File: config.mk
export PLATFORM = asap7
export DESIGN_NAME = firebird7_in_gate1_tessent_data_mux_arbiter
export DESIGN_NICKNAME = d
export VERILOG_FILES = /design/src/rtl/firebird7_in_gate1_tessent_data_mux_pkg.sv /design/src/rtl/firebird7_in_gate1_tessent_data_mux_cnt.sv /design/src/rtl/firebird7_in_gate1_tessent_data_mux_arbiter.sv
export SDC_FILE = /design/constraint.sdc
export NUM_CORES = 1
export LEC_CHECK = 0
export BUFFER_PORTS_ARGS = -buffer_cell BUFx2_ASAP7_75t_R
export CAP_MARGIN = 25
export CORE_UTILIZATION = 45
export CORNER = BC
export DETAILED_ROUTE_END_ITERATION = 10
export GPL_TIMING_DRIVEN = 0
export PLACE_DENSITY_LB_ADDON = 0.25
export SLEW_MARGIN = 30
export SYNTH_ARGS = -nofsm -noshare
export SYNTH_HDL_FRONTEND = slang
export SYNTH_HIERARCHICAL = 1
export SYNTH_MINIMUM_KEEP_SIZE = 0
export SYNTH_SLANG_ARGS = --single-unit
export TNS_END_PERCENT = 100
File: constraint.sdc
# times in ps, capacitances in fF
create_clock -name ijtag_tck -period 400 [get_ports ijtag_tck]
set_input_delay 60 -clock ijtag_tck [delete_from_list [all_inputs] [get_ports ijtag_tck]]
set_output_delay 60 -clock ijtag_tck [all_outputs]
set_load 2 [all_outputs]
File: src/rtl/firebird7_in_gate1_tessent_data_mux_pkg.sv
// Shared types and parameter limits for the IJTAG/functional data mux arbiter.
package firebird7_in_gate1_tessent_data_mux_pkg;

    typedef enum logic [2:0] {
        ST_FUNC,
        ST_DRAIN,
        ST_SET_IJ,
        ST_IJTAG,
        ST_SET_FN
    } state_t;

    localparam int SETTLE_MIN = 1;
    localparam int SETTLE_MAX = 15;
    localparam int DRAIN_MIN  = 1;
    localparam int DRAIN_MAX  = 255;
    localparam int HOLD_MIN   = 0;
    localparam int HOLD_MAX   = 15;

    // Counter widths sized for the largest legal limit.
    localparam int SETTLE_W = $clog2(SETTLE_MAX + 1);
    localparam int DRAIN_W  = $clog2(DRAIN_MAX + 1);
    localparam int HOLD_W   = $clog2(HOLD_MAX + 1);

    localparam logic [7:0] SWITCH_MAX = 8'hFF;

endpackage

File: src/rtl/firebird7_in_gate1_tessent_data_mux_cnt.sv
// Cycle counter with clear, enable and saturation at LIMIT; done is high in the
// cycle that completes LIMIT counted cycles (always high when LIMIT is 0).
module firebird7_in_gate1_tessent_data_mux_cnt #(
    parameter int W         = 4,
    parameter int LIMIT     = 2,
    parameter int RESET_VAL = 0
) (
    input  logic clk,
    input  logic rst,
    input  logic clr,
    input  logic en,
    output logic done
);

    localparam logic [W:0]   LIMIT_X = (W + 1)'(LIMIT);
    localparam logic [W:0]   ONE_X   = (W + 1)'(1);
    localparam logic [W-1:0] ONE     = W'(1);

    logic [W-1:0] count;

    // NOTE: sequential state uses non-blocking assignments so every flop samples pre-edge values.
    always_ff @(posedge clk) begin
        if (rst) begin
            count <= W'(RESET_VAL);
        end else if (clr) begin
            count <= '0;
        end else if (en && ({1'b0, count} < LIMIT_X)) begin
            count <= count + ONE;
        end
    end

    assign done = ({1'b0, count} + ONE_X) >= LIMIT_X;

endmodule

File: src/rtl/firebird7_in_gate1_tessent_data_mux_arbiter.sv
// Hands the external data mux between functional and IJTAG owners, draining
// functional traffic first and holding the select stable with no grant around each switch.
module firebird7_in_gate1_tessent_data_mux_arbiter
    import firebird7_in_gate1_tessent_data_mux_pkg::*;
#(
    parameter int SETTLE_CYCLES   = 2,
    parameter int DRAIN_TIMEOUT   = 64,
    parameter int MIN_FUNC_CYCLES = 4
) (
    input  logic       ijtag_tck,
    input  logic       ijtag_reset,
    input  logic       ijtag_req,
    input  logic       func_busy,
    output logic       ijtag_select,
    output logic       ijtag_gnt,
    output logic       func_gnt,
    output logic       drain_timeout_err,
    output logic [7:0] switch_count
);

    state_t state;
    state_t next_state;
    logic   settle_done;
    logic   drain_done;
    logic   hold_done;
    logic   timeout_hit;

    firebird7_in_gate1_tessent_data_mux_cnt #(
        .W(SETTLE_W), .LIMIT(SETTLE_CYCLES), .RESET_VAL(0)
    ) u_settle_cnt (
        .clk(ijtag_tck), .rst(ijtag_reset),
        .clr(next_state != state),
        .en((state == ST_SET_IJ) || (state == ST_SET_FN)),
        .done(settle_done)
    );

    firebird7_in_gate1_tessent_data_mux_cnt #(
        .W(DRAIN_W), .LIMIT(DRAIN_TIMEOUT), .RESET_VAL(0)
    ) u_drain_cnt (
        .clk(ijtag_tck), .rst(ijtag_reset),
        .clr(state != ST_DRAIN),
        .en(state == ST_DRAIN),
        .done(drain_done)
    );

    // Preset at reset so the first request after reset is not held off.
    firebird7_in_gate1_tessent_data_mux_cnt #(
        .W(HOLD_W), .LIMIT(MIN_FUNC_CYCLES), .RESET_VAL(MIN_FUNC_CYCLES)
    ) u_hold_cnt (
        .clk(ijtag_tck), .rst(ijtag_reset),
        .clr((state == ST_SET_FN) && (next_state == ST_FUNC)),
        .en(state == ST_FUNC),
        .done(hold_done)
    );

    always_ff @(posedge ijtag_tck) begin
        if (ijtag_reset) begin
            state <= ST_FUNC;
        end else begin
            state <= next_state;
        end
    end

    // NOTE: every always_comb output gets a default first so no path infers a latch.
    always_comb begin
        next_state = state;
        case (state)
            ST_FUNC:   if (ijtag_req && hold_done) next_state = ST_DRAIN;
            ST_DRAIN: begin
                if (!ijtag_req)                   next_state = ST_FUNC;
                else if (!func_busy || drain_done) next_state = ST_SET_IJ;
            end
            ST_SET_IJ: if (settle_done) next_state = ijtag_req ? ST_IJTAG : ST_SET_FN;
            ST_IJTAG:  if (!ijtag_req)  next_state = ST_SET_FN;
            ST_SET_FN: if (settle_done) next_state = ST_FUNC;
            default:   next_state = ST_FUNC;
        endcase
    end

    // A drain that ends with the functional side still busy was forced.
    assign timeout_hit = (state == ST_DRAIN) && ijtag_req && func_busy && drain_done;

    always_ff @(posedge ijtag_tck) begin
        if (ijtag_reset) begin
            drain_timeout_err <= 1'b0;
            switch_count      <= '0;
        end else begin
            if (timeout_hit) begin
                drain_timeout_err <= 1'b1;
            end
            if ((next_state == ST_IJTAG) && (state != ST_IJTAG) && (switch_count != SWITCH_MAX)) begin
                switch_count <= switch_count + 8'd1;
            end
        end
    end

    always_comb begin
        ijtag_select = 1'b0;
        ijtag_gnt    = 1'b0;
        func_gnt     = 1'b0;
        case (state)
            ST_FUNC:   func_gnt = 1'b1;
            ST_SET_IJ: ijtag_select = 1'b1;
            ST_IJTAG: begin
                ijtag_select = 1'b1;
                ijtag_gnt    = 1'b1;
            end
            default: ;
        endcase
    end

endmodule
# Word level (Yosys, flattened, before mapping)
# Cells that the tools add are included.
# classes
addsub	7
n_mul	0
div	0
order_cmp	6
n_eq_ne	9
shifts	0
muxes	13
n_bitwise	0
reduce_logical	20
# ops
cell	n
$mux W3	9
$add A8 B1 Y8 const B	2
$pmux W3 S5	1
$add A4 B1 Y5 const B	2
$logic_and A1 B1 Y1	10
$add A8 B1 Y9 const B	1
$eq A3 B2 Y1 const B	3
$ge A9 B7 Y1 const B	1
$add A4 B1 Y4 const B	2
$lt A8 B7 Y1 const B	1
$ne A8 B8 Y1 const B	1
$reduce_or A2 Y1	4
$logic_not A3 Y1	2
$ge A5 B2 Y1 const B	1
$ge A5 B3 Y1 const B	1
$lt A4 B2 Y1 const B	1
$lt A4 B3 Y1 const B	1
$eq A3 B1 Y1 const B	1
$eq A3 B3 Y1 const B	1
$mux W1	3
$ne A3 B1 Y1 const B	1
$ne A3 B2 Y1 const B	1
$ne A3 B3 Y1	1
$logic_or A1 B1 Y1	2
2 further kinds	2
# word_totals
ff_bits	28
latchBits	0
mem_bits_rw	0
romBits	0
input_bits	4
out_inout_bits	12
word_cells	62
mem_count	0

# Longest topological paths before layout
# Gate-level depths: netlist of run 1.
# logic_depth
word_depth	9
mapped_depth	11
mapped_depth_nobuf	10

# By module
# Netlist of run 1, hierarchy kept.
# by_module_without_submodules
module	instances	cells_each	area_per_inst_um2	seq_area_each_um2
firebird7_in_gate1_tessent_data_mux_arbiter	1	87	10.410	3.499
firebird7_in_gate1_tessent_data_mux_cnt (u_drain_cnt)	1	37	5.409	2.333
firebird7_in_gate1_tessent_data_mux_cnt (u_hold_cnt)	1	18	2.610	1.166
firebird7_in_gate1_tessent_data_mux_cnt (u_settle_cnt)	1	17	2.377	1.166

# Worst setup path after synthesis of run 1
# Ideal clock, no wire load.
# synth_path
path_type	flip-flop to flip-flop
from	reg u_drain_cnt.count[0]
to	reg u_settle_cnt.count[1]
setup_time_ps	15.0
arrival_ps	216.3
t_required_ps	385.0
slack_ps	168.6
stages_incl_launch_ff	12
n_path_buf	1
synth_period_minus_slack_ps	231.4
path_cell_list	DFFHQNx1 BUFx6f OR5x1 OAI21x1 INVx1 AND4x2 AO221x2 NAND2x1 AOI21x1 OR2x2 INVx1 OA21x2
# synth_between
elab_chain_cells	8
# synth_rtl
item	line	rtl
from (decl)	firebird7_in_gate1_tessent_data_mux_cnt.sv:19	logic [W-1:0] count;
from (signal assigned)	firebird7_in_gate1_tessent_data_mux_cnt.sv:24	count <= W'(RESET_VAL);
from (signal assigned)	firebird7_in_gate1_tessent_data_mux_cnt.sv:28	count <= count + ONE;
$add A8 B1 Y9	firebird7_in_gate1_tessent_data_mux_cnt.sv:32	assign done = ({1'b0, count} + ONE_X) >= LIMIT_X;
$ge A9 B7 Y1	firebird7_in_gate1_tessent_data_mux_cnt.sv:32	
net drain_done	firebird7_in_gate1_tessent_data_mux_arbiter.sv:24	logic drain_done;
$logic_or A1 B1 Y1	firebird7_in_gate1_tessent_data_mux_arbiter.sv:71	else if (!func_busy || drain_done) next_state = ST_SET_IJ;
$mux W3	firebird7_in_gate1_tessent_data_mux_arbiter.sv:71	
$mux W3	firebird7_in_gate1_tessent_data_mux_arbiter.sv:70	if (!ijtag_req) next_state = ST_FUNC;
$pmux W3 S5	firebird7_in_gate1_tessent_data_mux_arbiter.sv:67	case (state)
$ne A3 B3 Y1	firebird7_in_gate1_tessent_data_mux_arbiter.sv:32	.clr(next_state != state),
$reduce_or A2 Y1 (no line)	--	
to (signal assigned)	firebird7_in_gate1_tessent_data_mux_cnt.sv:24	
to (signal assigned)	firebird7_in_gate1_tessent_data_mux_cnt.sv:28	
to (decl)	firebird7_in_gate1_tessent_data_mux_cnt.sv:19	
# The timed path passes the listed nets, and every way through them passes these cells.
# A chain may end at the register's enable or synchronous reset.

# Final worst setup path of run 1
# Ends and elaborated chain as after synthesis.

==> out/metrics.csv, run 1 <==
stage,metric,value,unit
run_status,outcome,completed,
power_and_ir_drop,peak supply drop,0.001743,V
die,Top Ports,16,
die,die height,8.799,um
yosys,Synth Instances,159,
clocking,hold_buf cts,0,
power_and_ir_drop,P per Cell Area,7303,nW/um^2
detailed_routing,DRC Markers,0,
sta,Setup Skew,3.567,ps
critical_path,Crit Path Max Fanout,7,
power_and_ir_drop,leakage power,15.00,nW
clocking,Clock Latency Late Sink,39,ps
sta,Worst Tran Pin Value,49.67,ps
clocking,clk slew on worst S/H paths,35,ps
die,Die X,8.799,um
yosys,post-synthesis cell area,20.81,um^2
die,Initial Util,0.4757,
yosys,Yosys top cell area share,0.3924,
placement,Placer Congestion,0.4839,
yosys,synth top area cells,"DFFHQNx1, OAI21x1, AND3x1, INVx1, AND2x2",
sta,"Slew Viols, Final",0,
sta,post-route setup slack,156.3,ps
clocking,post-CTS setup buffer count,0,
layout,Final nets,183,
clocking,Inserted Clock Buffers,3,
yosys,Synth cell types,35,
yosys,syn_nets,163,
sta,final hold violations,0,
critical_path,Crit-path slowest cell,DFFHQNx1,
critical_path,CP Cell Sequence,BUFx6f > OR5x1 > OAI21x1 > INVx1 > AND4x2 > AO221x2 > NAND2x1 > AOI21x1 > OR2x2 > INVx1 > OA21x2,
flow_run,Max Cap Violations,0,
die,core area,43.74,um^2
yosys,Avg Inst Size Synth,0.1309,um^2
yosys,Post-synth top cells,"DFFHQNx1, INVx1, AND3x1",
yosys,Ys Warns,35,
critical_path,CP dominant cell by count,INVx1,
grt,largest net degree at the start of global routing,16,
yosys,largest area contributor in the netlist,DFFHQNx1,
layout,# diodes,0,
layout,final-layout fill cell count,227,
sta,fin crit share,0.6094,
clocking,H-Tree Level Count,1,
sta,minimum clock period,243.7,ps
critical_path,Startpoint Class,flip-flop,
critical_path,CP required,432,ps
placement,Placed Area,23.30,um^2
placement,Post-Place Worst Slack,158.7,ps
detailed_routing,routed wire length,320,um
yosys,most frequent cell after synthesis,DFFHQNx1,
yosys,Synth async-reset ratio,0,
sta,FMAX,4.103,GHz
detailed_routing,first-pass iteration count of the detailed router,2,
layout,post-route design area,23.63,um^2
die,area of the die,77.42,um^2
critical_path,max incr delay on CP,43,ps
grt,GR Overflow Total,0,
sta,Setup-failing EPs final,0,
grt,vias in the first global route,1252,
die,row count,24,
yosys,"Seq/Total Area, Yosys",0.3924,
sta,setup total negative slack,0,ps
worst_hold_path,worst hold path type,in2reg,
sta,Slew HR,0.8448,
critical_path,critical path endpoint category,flip-flop,
grt,first-pass GRT wire length,526,um
clocking,clock root buffer,BUFx2,
critical_path,Setup Crit Path Kind,reg2reg,
critical_path,Crit path arrival time,275,ps
detailed_routing,"antenna viol nets, final",0,
placement,IO buf count,15,
layout,share of cells above drive strength 1,0.3539,
clocking,CTS tree,built,
clocking,post-CTS sizing,0,
detailed_routing,Initial DRC Count,23,
detailed_routing,wire per inst,1.416,um
placement,DP HPWL,244.1,um
yosys,top_reg_cell synth,DFFHQNx1,
layout,fin util,0.5403,
clocking,CTS max path bufs,2,
detailed_routing,Vias,1373,
sta,unrepaired setup endpoints after global routing,no,
grt,GRT Total Usage,0.05229,
yosys,"flops & latches, synth",28,
layout,Area Overhead vs Synth,13.59,%
detailed_routing,Vias/cell,6.075,
clocking,# clock sinks,28,
[sequential cells by signal, indices dropped and copies added (netlist names)]
| name | count |
|---|---|
| switch_count | 8 |
| u_drain_cnt/count | 8 |
| u_hold_cnt/count | 4 |
| u_settle_cnt/count | 4 |
| state | 3 |
| drain_timeout_err | 1 |
[cell type report]
type                    instances  area, um^2  share of cell area
plain buffers                   3      0.3208             0.01357
clock buffers                   4      0.3353             0.01419
inverters                      27       1.283             0.05429
multi-input cells             101       11.04              0.4670
flip-flops and latches         28       8.165              0.3455
well taps                      48       1.400             0.05922
repair buffers                 15       1.094             0.04627
[path summary, 6_finish.rpt]
kind	start	end	slack [ps]	cells after the start
max	u_drain_cnt/count[0]$_SDFFE_PP0P_	u_settle_cnt/count[1]$_SDFFE_PP0P_	156	11
min reg2reg	switch_count[7]$_SDFFE_PP0P_	switch_count[7]$_SDFFE_PP0P_	41	1
max reg2reg	u_drain_cnt/count[0]$_SDFFE_PP0P_	u_settle_cnt/count[1]$_SDFFE_PP0P_	156	11
min	ijtag_reset	switch_count[7]$_SDFFE_PP0P_	40	2
[critical path: cells and delay by family, from the launching register on]
family / cells / cell delay (ps)
AOI/OAI and AO/OA: 4 / 68
buffers and inverters: 3 / 40
DFF: 1 / 43
and+or+nand+nor: 4 / 83
[per-stage QoR]
step / instances / total power [mW] / hold slack, ps
2_1_floorplan: 159 / 0.1238 / 37.26
3_3_place_gp: 222 / 0.1272 / 38.87
3_5_place_dp: 222 / 0.1274 / 39.33
4_1_cts: 226 / 0.1732 / 39.98
5_1_grt: 226 / 0.1765 / 39.45
6_report: 226 / 0.1726 / 40.33
[cell families after synthesis]
kind of cell / share of synthesized area
flops: 0.3924
compound gates: 0.1822
xor+xnor: 0.03294
simple gates: 0.3153
buf+inv: 0.07708
[layout by cell type (no fill, tap or decap), types with 2 or more instances in the layout]
master / count
OR3x1: 9
AND4x2: 4
OA21x2: 5
OR4x1: 3
BUFx2: 18
XNOR2x1: 3
AND3x1: 13
AOI211x1: 2
AND2x2: 9
AO21x1: 2
NOR2x1: 6
OA211x2: 5
DFFHQNx1: 28
OR2x2: 3
OAI21x1: 11
OR2x4: 2
NAND2x1: 7
INVx1: 22
BUFx3: 2
AOI21x1: 4
INVx2: 4
[where the power goes]
group	internal (mW)	switching (mW)	total [mW]
sequential	0.106	0.000527	0.106
combinational	0.00690	0.0102	0.0171
clock	0.0164	0.0330	0.0493
total	0.129	0.0437	0.173
[layer usage]
metal | track usage | wire length, um | vias up
M1 | - | - | 572
M2 | 0.1216 | 135 | 751
M3 | 0.09852 | 156 | 42
M4 | 0.01769 | 21 | 8
M5 | 0.01684 | 7 | 0
M6 | 0 | 0 | 0
M7 | 0 | 0 | -
(Power assumes the default switching activity.)
==> inputs of run 2 (changes only) <==
==> constraint.sdc (replaced) <==
# times in ps, capacitances in fF
create_clock -name ijtag_tck -period 199 [get_ports ijtag_tck]
set_input_delay 29.85 -clock ijtag_tck [delete_from_list [all_inputs] [get_ports ijtag_tck]]
set_output_delay 29.85 -clock ijtag_tck [all_outputs]
set_load 2 [all_outputs]
==> out/metrics.csv, run 2 (synthesis gave the netlist of run 1 again) <==
stage,metric,value,unit
run_status,outcome,"finished, violations left",
run_status,failing checks,negative setup slack,
layout,# diodes,0,
power_and_ir_drop,NetSw,88.95,uW
power_and_ir_drop,combinational share of power,0.112,
flow_run,Max Cap Violations,0,
sta,Setup-failing EPs final,4,
power_and_ir_drop,Switching Share,0.2606,
clocking,CTS max path bufs,2,
layout,"commonest cells after routing, fill and taps aside","DFFHQNx1, INVx1, BUFx2, BUFx3, AND3x1",
worst_hold_path,worst hold path type,in2reg,
critical_path,Crit path arrival time,258,ps
critical_path,Crit-path slowest cell,DFFHQNx1,
critical_path,critical path endpoint category,flip-flop,
grt,largest net degree at the start of global routing,17,
sta,Setup Skew,4.424,ps
layout,Area Overhead vs Synth,19.62,%
layout,post-route design area,24.89,um^2
power_and_ir_drop,Design Power,341.4,uW
sta,minimum clock period,227.3,ps
critical_path,max incr delay on CP,50,ps
critical_path,CP required,230,ps
power_and_ir_drop,power share of the clock group,0.263,
detailed_routing,Initial DRC Count,48,
grt,vias in the first global route,1353,
detailed_routing,Vias/cell,5.983,
placement,Placed Area,23.31,um^2
sta,unrepaired setup endpoints after global routing,yes,
layout,"commonest non-fill, non-tap cell in the layout",DFFHQNx1,
critical_path,CP Cell Sequence,OR5x1 > OAI21x1 > INVx1 > AND4x2 > AO221x2 > NAND2x1 > AOI21x1 > OR2x2 > INVx2 > OA21x2,
clocking,CTS tree,built,
placement,DP HPWL,241.4,um
sta,final hold violations,0,
power_and_ir_drop,Cell Int Power,252.4,uW
detailed_routing,routed wire length,326,um
grt,GRT Total Usage,0.05388,
die,die height,8.799,um
power_and_ir_drop,peak supply drop,0.003036,V
placement,Post-Place Worst Slack,-39.44,ps
detailed_routing,Vias,1430,
clocking,# clock sinks,28,
layout,Largest regs,"switch_count (8), u_drain_cnt/count (8)",
clocking,H-Tree Level Count,1,
detailed_routing,first-pass iteration count of the detailed router,3,
clocking,clock root buffer,BUFx2,
die,Die X,8.799,um
power_and_ir_drop,leakage power,16.89,nW
detailed_routing,"antenna viol nets, final",0,
grt,GR Overflow Total,0,
detailed_routing,DRC Markers,0,
power_and_ir_drop,P per Cell Area,13720,nW/um^2
layout,share of cells above drive strength 1,0.4241,
sta,Slew HR,0.8512,
sta,setup total negative slack,-106.6,ps
power_and_ir_drop,Seq pwr share,0.625,
die,core area,43.74,um^2
clocking,Inserted Clock Buffers,3,
critical_path,Crit Path Max Fanout,4,
clocking,hold_buf cts,0,
placement,IO buf count,15,
sta,FMAX,4.400,GHz
die,Initial Util,0.4757,
sta,post-route setup slack,-28.27,ps
clocking,Clock Latency Late Sink,39,ps
detailed_routing,wire per inst,1.364,um
clocking,clk slew on worst S/H paths,36,ps
sta,Worst Tran Pin Value,47.62,ps
critical_path,Startpoint Class,flip-flop,
die,Top Ports,16,
grt,first-pass GRT wire length,556,um
critical_path,Setup Crit Path Kind,reg2reg,
sta,fin crit share,1.142,
die,row count,24,
die,area of the die,77.42,um^2
layout,Final nets,196,
sta,"Slew Viols, Final",0,
placement,Placer Congestion,0.4837,
==> run 2: changes by cell type in the layout (fill, tap and decap cells not counted), sizes merged <==
cell / before / now
BUF: 22 / 34
INV: 27 / 28
==> run 2: cell type report <==
type | count | area [um^2]
Buffer | 2 | 0.1750
Clock buffer | 3 | 0.2187
Clock inverter | 1 | 0.07290
Fill cell | 221 | 18.85
Inverter | 27 | 1.298
Multi-Input combinational cell | 101 | 11.15
Sequential cell | 28 | 8.194
Tap cell | 48 | 1.400
Timing Repair Buffer | 29 | 2.377
==> run 2: timing repair <==
action / in CTS / in global routing
setup buffers: 5 / 9
setup endpoints to repair: 8 / 10
gates resized for setup: 2 / 2
pin swaps: 2 / 2
hold endpoints to repair: 0 / 0
==> run 2: power groups by stage <==
stage | clock (mW) | combinational (mW) | sequential, mW
global route | 0.0961 | 0.0398 | 0.214
detailed placement | 0 | 0.0347 | 0.222
floorplan | 0 | 0.0274 | 0.222
finish | 0.0899 | 0.0381 | 0.213
CTS | 0.0923 | 0.0370 | 0.214
global placement | 0 | 0.0342 | 0.222
==> run 2: stage by stage <==
| stage | instances | hold WS (ps) | utilization |
|---|---|---|---|
| after floorplan | 159 | 24.58 | - |
| after global placement | 222 | 38.87 | 0.5330 |
| after detailed placement | 222 | 39.79 | 0.5330 |
| after CTS | 231 | 9.644 | 0.5517 |
| after global routing | 239 | 10.52 | 0.5690 |
| final | 239 | 10.71 | 0.5690 |
==> run 2: layer usage <==
metal  vias to the layer above  wire [um]  GRT usage
M3                          66        153     0.1014
M6                           0          0          0
M1                         598          -          -
M7                           -          0          0
M4                           8         23    0.01662
M5                           0          6    0.01347
M2                         758        142     0.1300
==> run 2: worst paths after layout <==
| kind | cells after the start | from | end | slack [ps] |
|---|---|---|---|---|
| hold reg to reg | 1 | switch_count[7]$_SDFFE_PP0P_ | switch_count[7]$_SDFFE_PP0P_ | 41 |
| setup reg to reg | 10 | u_drain_cnt/count[2]$_SDFFE_PP0P_ | u_settle_cnt/count[1]$_SDFFE_PP0P_ | -28 |
| setup / recovery | 10 | u_drain_cnt/count[2]$_SDFFE_PP0P_ | u_settle_cnt/count[1]$_SDFFE_PP0P_ | -28 |
| hold / removal | 2 | ijtag_reset | u_drain_cnt/count[6]$_SDFFE_PP0P_ | 11 |
==> run 2: critical path, delay by kind of cell, from the launching register on <==
kind,cells,cell delay [ps]
flip-flops,1,50
buffers and inverters,2,18
AND/OR/NAND/NOR,4,84
AO/OA/AOI/OAI,4,66
==> inputs of run 3 (changes only) <==
--- a/config.mk
+++ b/config.mk
@@ -7,10 +7,11 @@
 export LEC_CHECK = 0
 export BUFFER_PORTS_ARGS = -buffer_cell BUFx2_ASAP7_75t_R
 export CAP_MARGIN = 25
-export CORE_UTILIZATION = 45
+export CORE_UTILIZATION = 52
 export CORNER = BC
 export DETAILED_ROUTE_END_ITERATION = 10
 export GPL_TIMING_DRIVEN = 0
+export HOLD_SLACK_MARGIN = 5.0
 export PLACE_DENSITY_LB_ADDON = 0.25
 export SLEW_MARGIN = 30
 export SYNTH_ARGS = -nofsm -noshare
==> out/metrics.csv, run 3 (synthesis gave the netlist of run 1 again) <==
stage,metric,value,unit
run_status,outcome,"finished, violations left",
run_status,failing checks,negative setup slack,
layout,Area Overhead vs Synth,19.27,%
layout,# diodes,0,
grt,GRT Total Usage,0.06053,
sta,final hold violations,0,
critical_path,critical path endpoint category,flip-flop,
die,Top Ports,16,
clocking,Clock Latency Late Sink,37,ps
sta,Setup-failing EPs final,4,
grt,vias in the first global route,1312,
placement,post-placement cell count,220,
detailed_routing,first-pass iteration count of the detailed router,2,
critical_path,Crit path arrival time,258,ps
clocking,hold_buf cts,0,
detailed_routing,Vias/cell,6.042,
worst_hold_path,worst hold path type,in2reg,
sta,unrepaired setup endpoints after global routing,yes,
placement,Placer Congestion,0.5174,
layout,Final nets,196,
sta,post-route setup slack,-28.72,ps
sta,hold slack,9.287,ps
clocking,# clock sinks,28,
power_and_ir_drop,Design Power,333.0,uW
critical_path,CP required,229,ps
sta,Slew HR,0.8554,
critical_path,Crit Path Max Fanout,3,
sta,setup total negative slack,-107.9,ps
placement,IO buf count,15,
critical_path,Reg2Reg Setup Slack,-29,ps
layout,"commonest non-fill, non-tap cell in the layout",DFFHQNx1,
critical_path,Startpoint Class,flip-flop,
clocking,CTS max path bufs,2,
critical_path,Setup Crit Path Kind,reg2reg,
flow_run,Max Cap Violations,0,
detailed_routing,routed wire length,339,um
clocking,CTS tree,built,
detailed_routing,"antenna viol nets, final",0,
placement,Post-Place Worst Slack,-38.92,ps
sta,fin crit share,1.144,
layout,Non-Filler Instances,236,
die,die height,8.325,um
die,core area,38.90,um^2
sta,"Slew Viols, Final",0,
clocking,clk slew on worst S/H paths,32,ps
grt,largest net degree at the start of global routing,15,
detailed_routing,DRC Markers,0,
placement,Placed Area,23.26,um^2
sta,Worst Tran Pin Value,46.26,ps
die,row count,23,
power_and_ir_drop,peak supply drop,0.004602,V
clocking,clock root buffer,BUFx2,
layout,share of cells above drive strength 1,0.4211,
layout,"commonest cells after routing, fill and taps aside","DFFHQNx1, INVx1, BUFx2, BUFx3, AND3x1",
die,Die X,8.325,um
power_and_ir_drop,P per Cell Area,13420,nW/um^2
detailed_routing,Vias,1426,
grt,first-pass GRT wire length,541,um
detailed_routing,wire per inst,1.436,um
die,Initial Util,0.5349,
power_and_ir_drop,leakage power,17.03,nW
layout,final-layout fill cell count,195,
die,area of the die,69.31,um^2
grt,GR Overflow Total,0,
clocking,H-Tree Level Count,1,
detailed_routing,Initial DRC Count,41,
layout,post-route design area,24.82,um^2
sta,Setup Skew,3.095,ps
clocking,Inserted Clock Buffers,3,
sta,FMAX,4.391,GHz
layout,fin util,0.6379,
sta,minimum clock period,227.7,ps
layout,Largest regs,"switch_count (8), u_drain_cnt/count (8)",
placement,DP HPWL,239.2,um
[run 3: final timing paths]
check | startpoint | endpoint | cells after the start
hold / removal | ijtag_reset | switch_count[7]$_SDFFE_PP0P_ | 2
hold reg to reg | switch_count[7]$_SDFFE_PP0P_ | switch_count[7]$_SDFFE_PP0P_ | 1
setup / recovery | u_drain_cnt/count[4]$_SDFFE_PP0P_ | u_settle_cnt/count[1]$_SDFFE_PP0P_ | 10
setup reg to reg | u_drain_cnt/count[4]$_SDFFE_PP0P_ | u_settle_cnt/count[1]$_SDFFE_PP0P_ | 10
[run 3: worst max-delay path, cell delays in order, from the launching register on]
cell	delay, ps
DFFHQNx1	49
OR5x1	43
OAI21x1	14
INVx1	11
AND4x2	14
AO221x2	28
NAND2x1	10
AOI21x1	7
OR2x2	20
INVx2	8
OA21x2	16
[run 3: what timing repair did]
item | in CTS | in global routing
setup buffers | 5 | 8
gates resized for setup | 3 | 1
pin swaps | 5 | 3
endpoints found under the setup margin | 7 | 10
[run 3: metal layers]
metal	wire length, um	vias up	global-route usage
M1	-	597	-
M2	135	762	0.1363
M3	166	58	0.1184
M4	28	9	0.01951
M5	8	0	0.02114
M6	0	0	0
M7	0	-	0
[run 3: layout make-up]
| class | count | area, um^2 | area share |
|---|---|---|---|
| Clock buffer | 3 | 0.2187 | 0.008813 |
| Tap cell | 46 | 1.341 | 0.05405 |
| Buffer | 3 | 0.3208 | 0.01293 |
| Multi-Input combinational cell | 101 | 11.15 | 0.4495 |
| Inverter | 27 | 1.298 | 0.05229 |
| Sequential cell | 28 | 8.194 | 0.3302 |
| Timing Repair Buffer | 28 | 2.289 | 0.09224 |
[run 3: where the power goes]
part	internal [mW]	total (mW)	switching [mW]	leakage [nW]
sequential	0.212	0.213	0.000852	4.67
combinational	0.0165	0.0388	0.0223	12.2
clock	0.0208	0.0811	0.0602	0.130
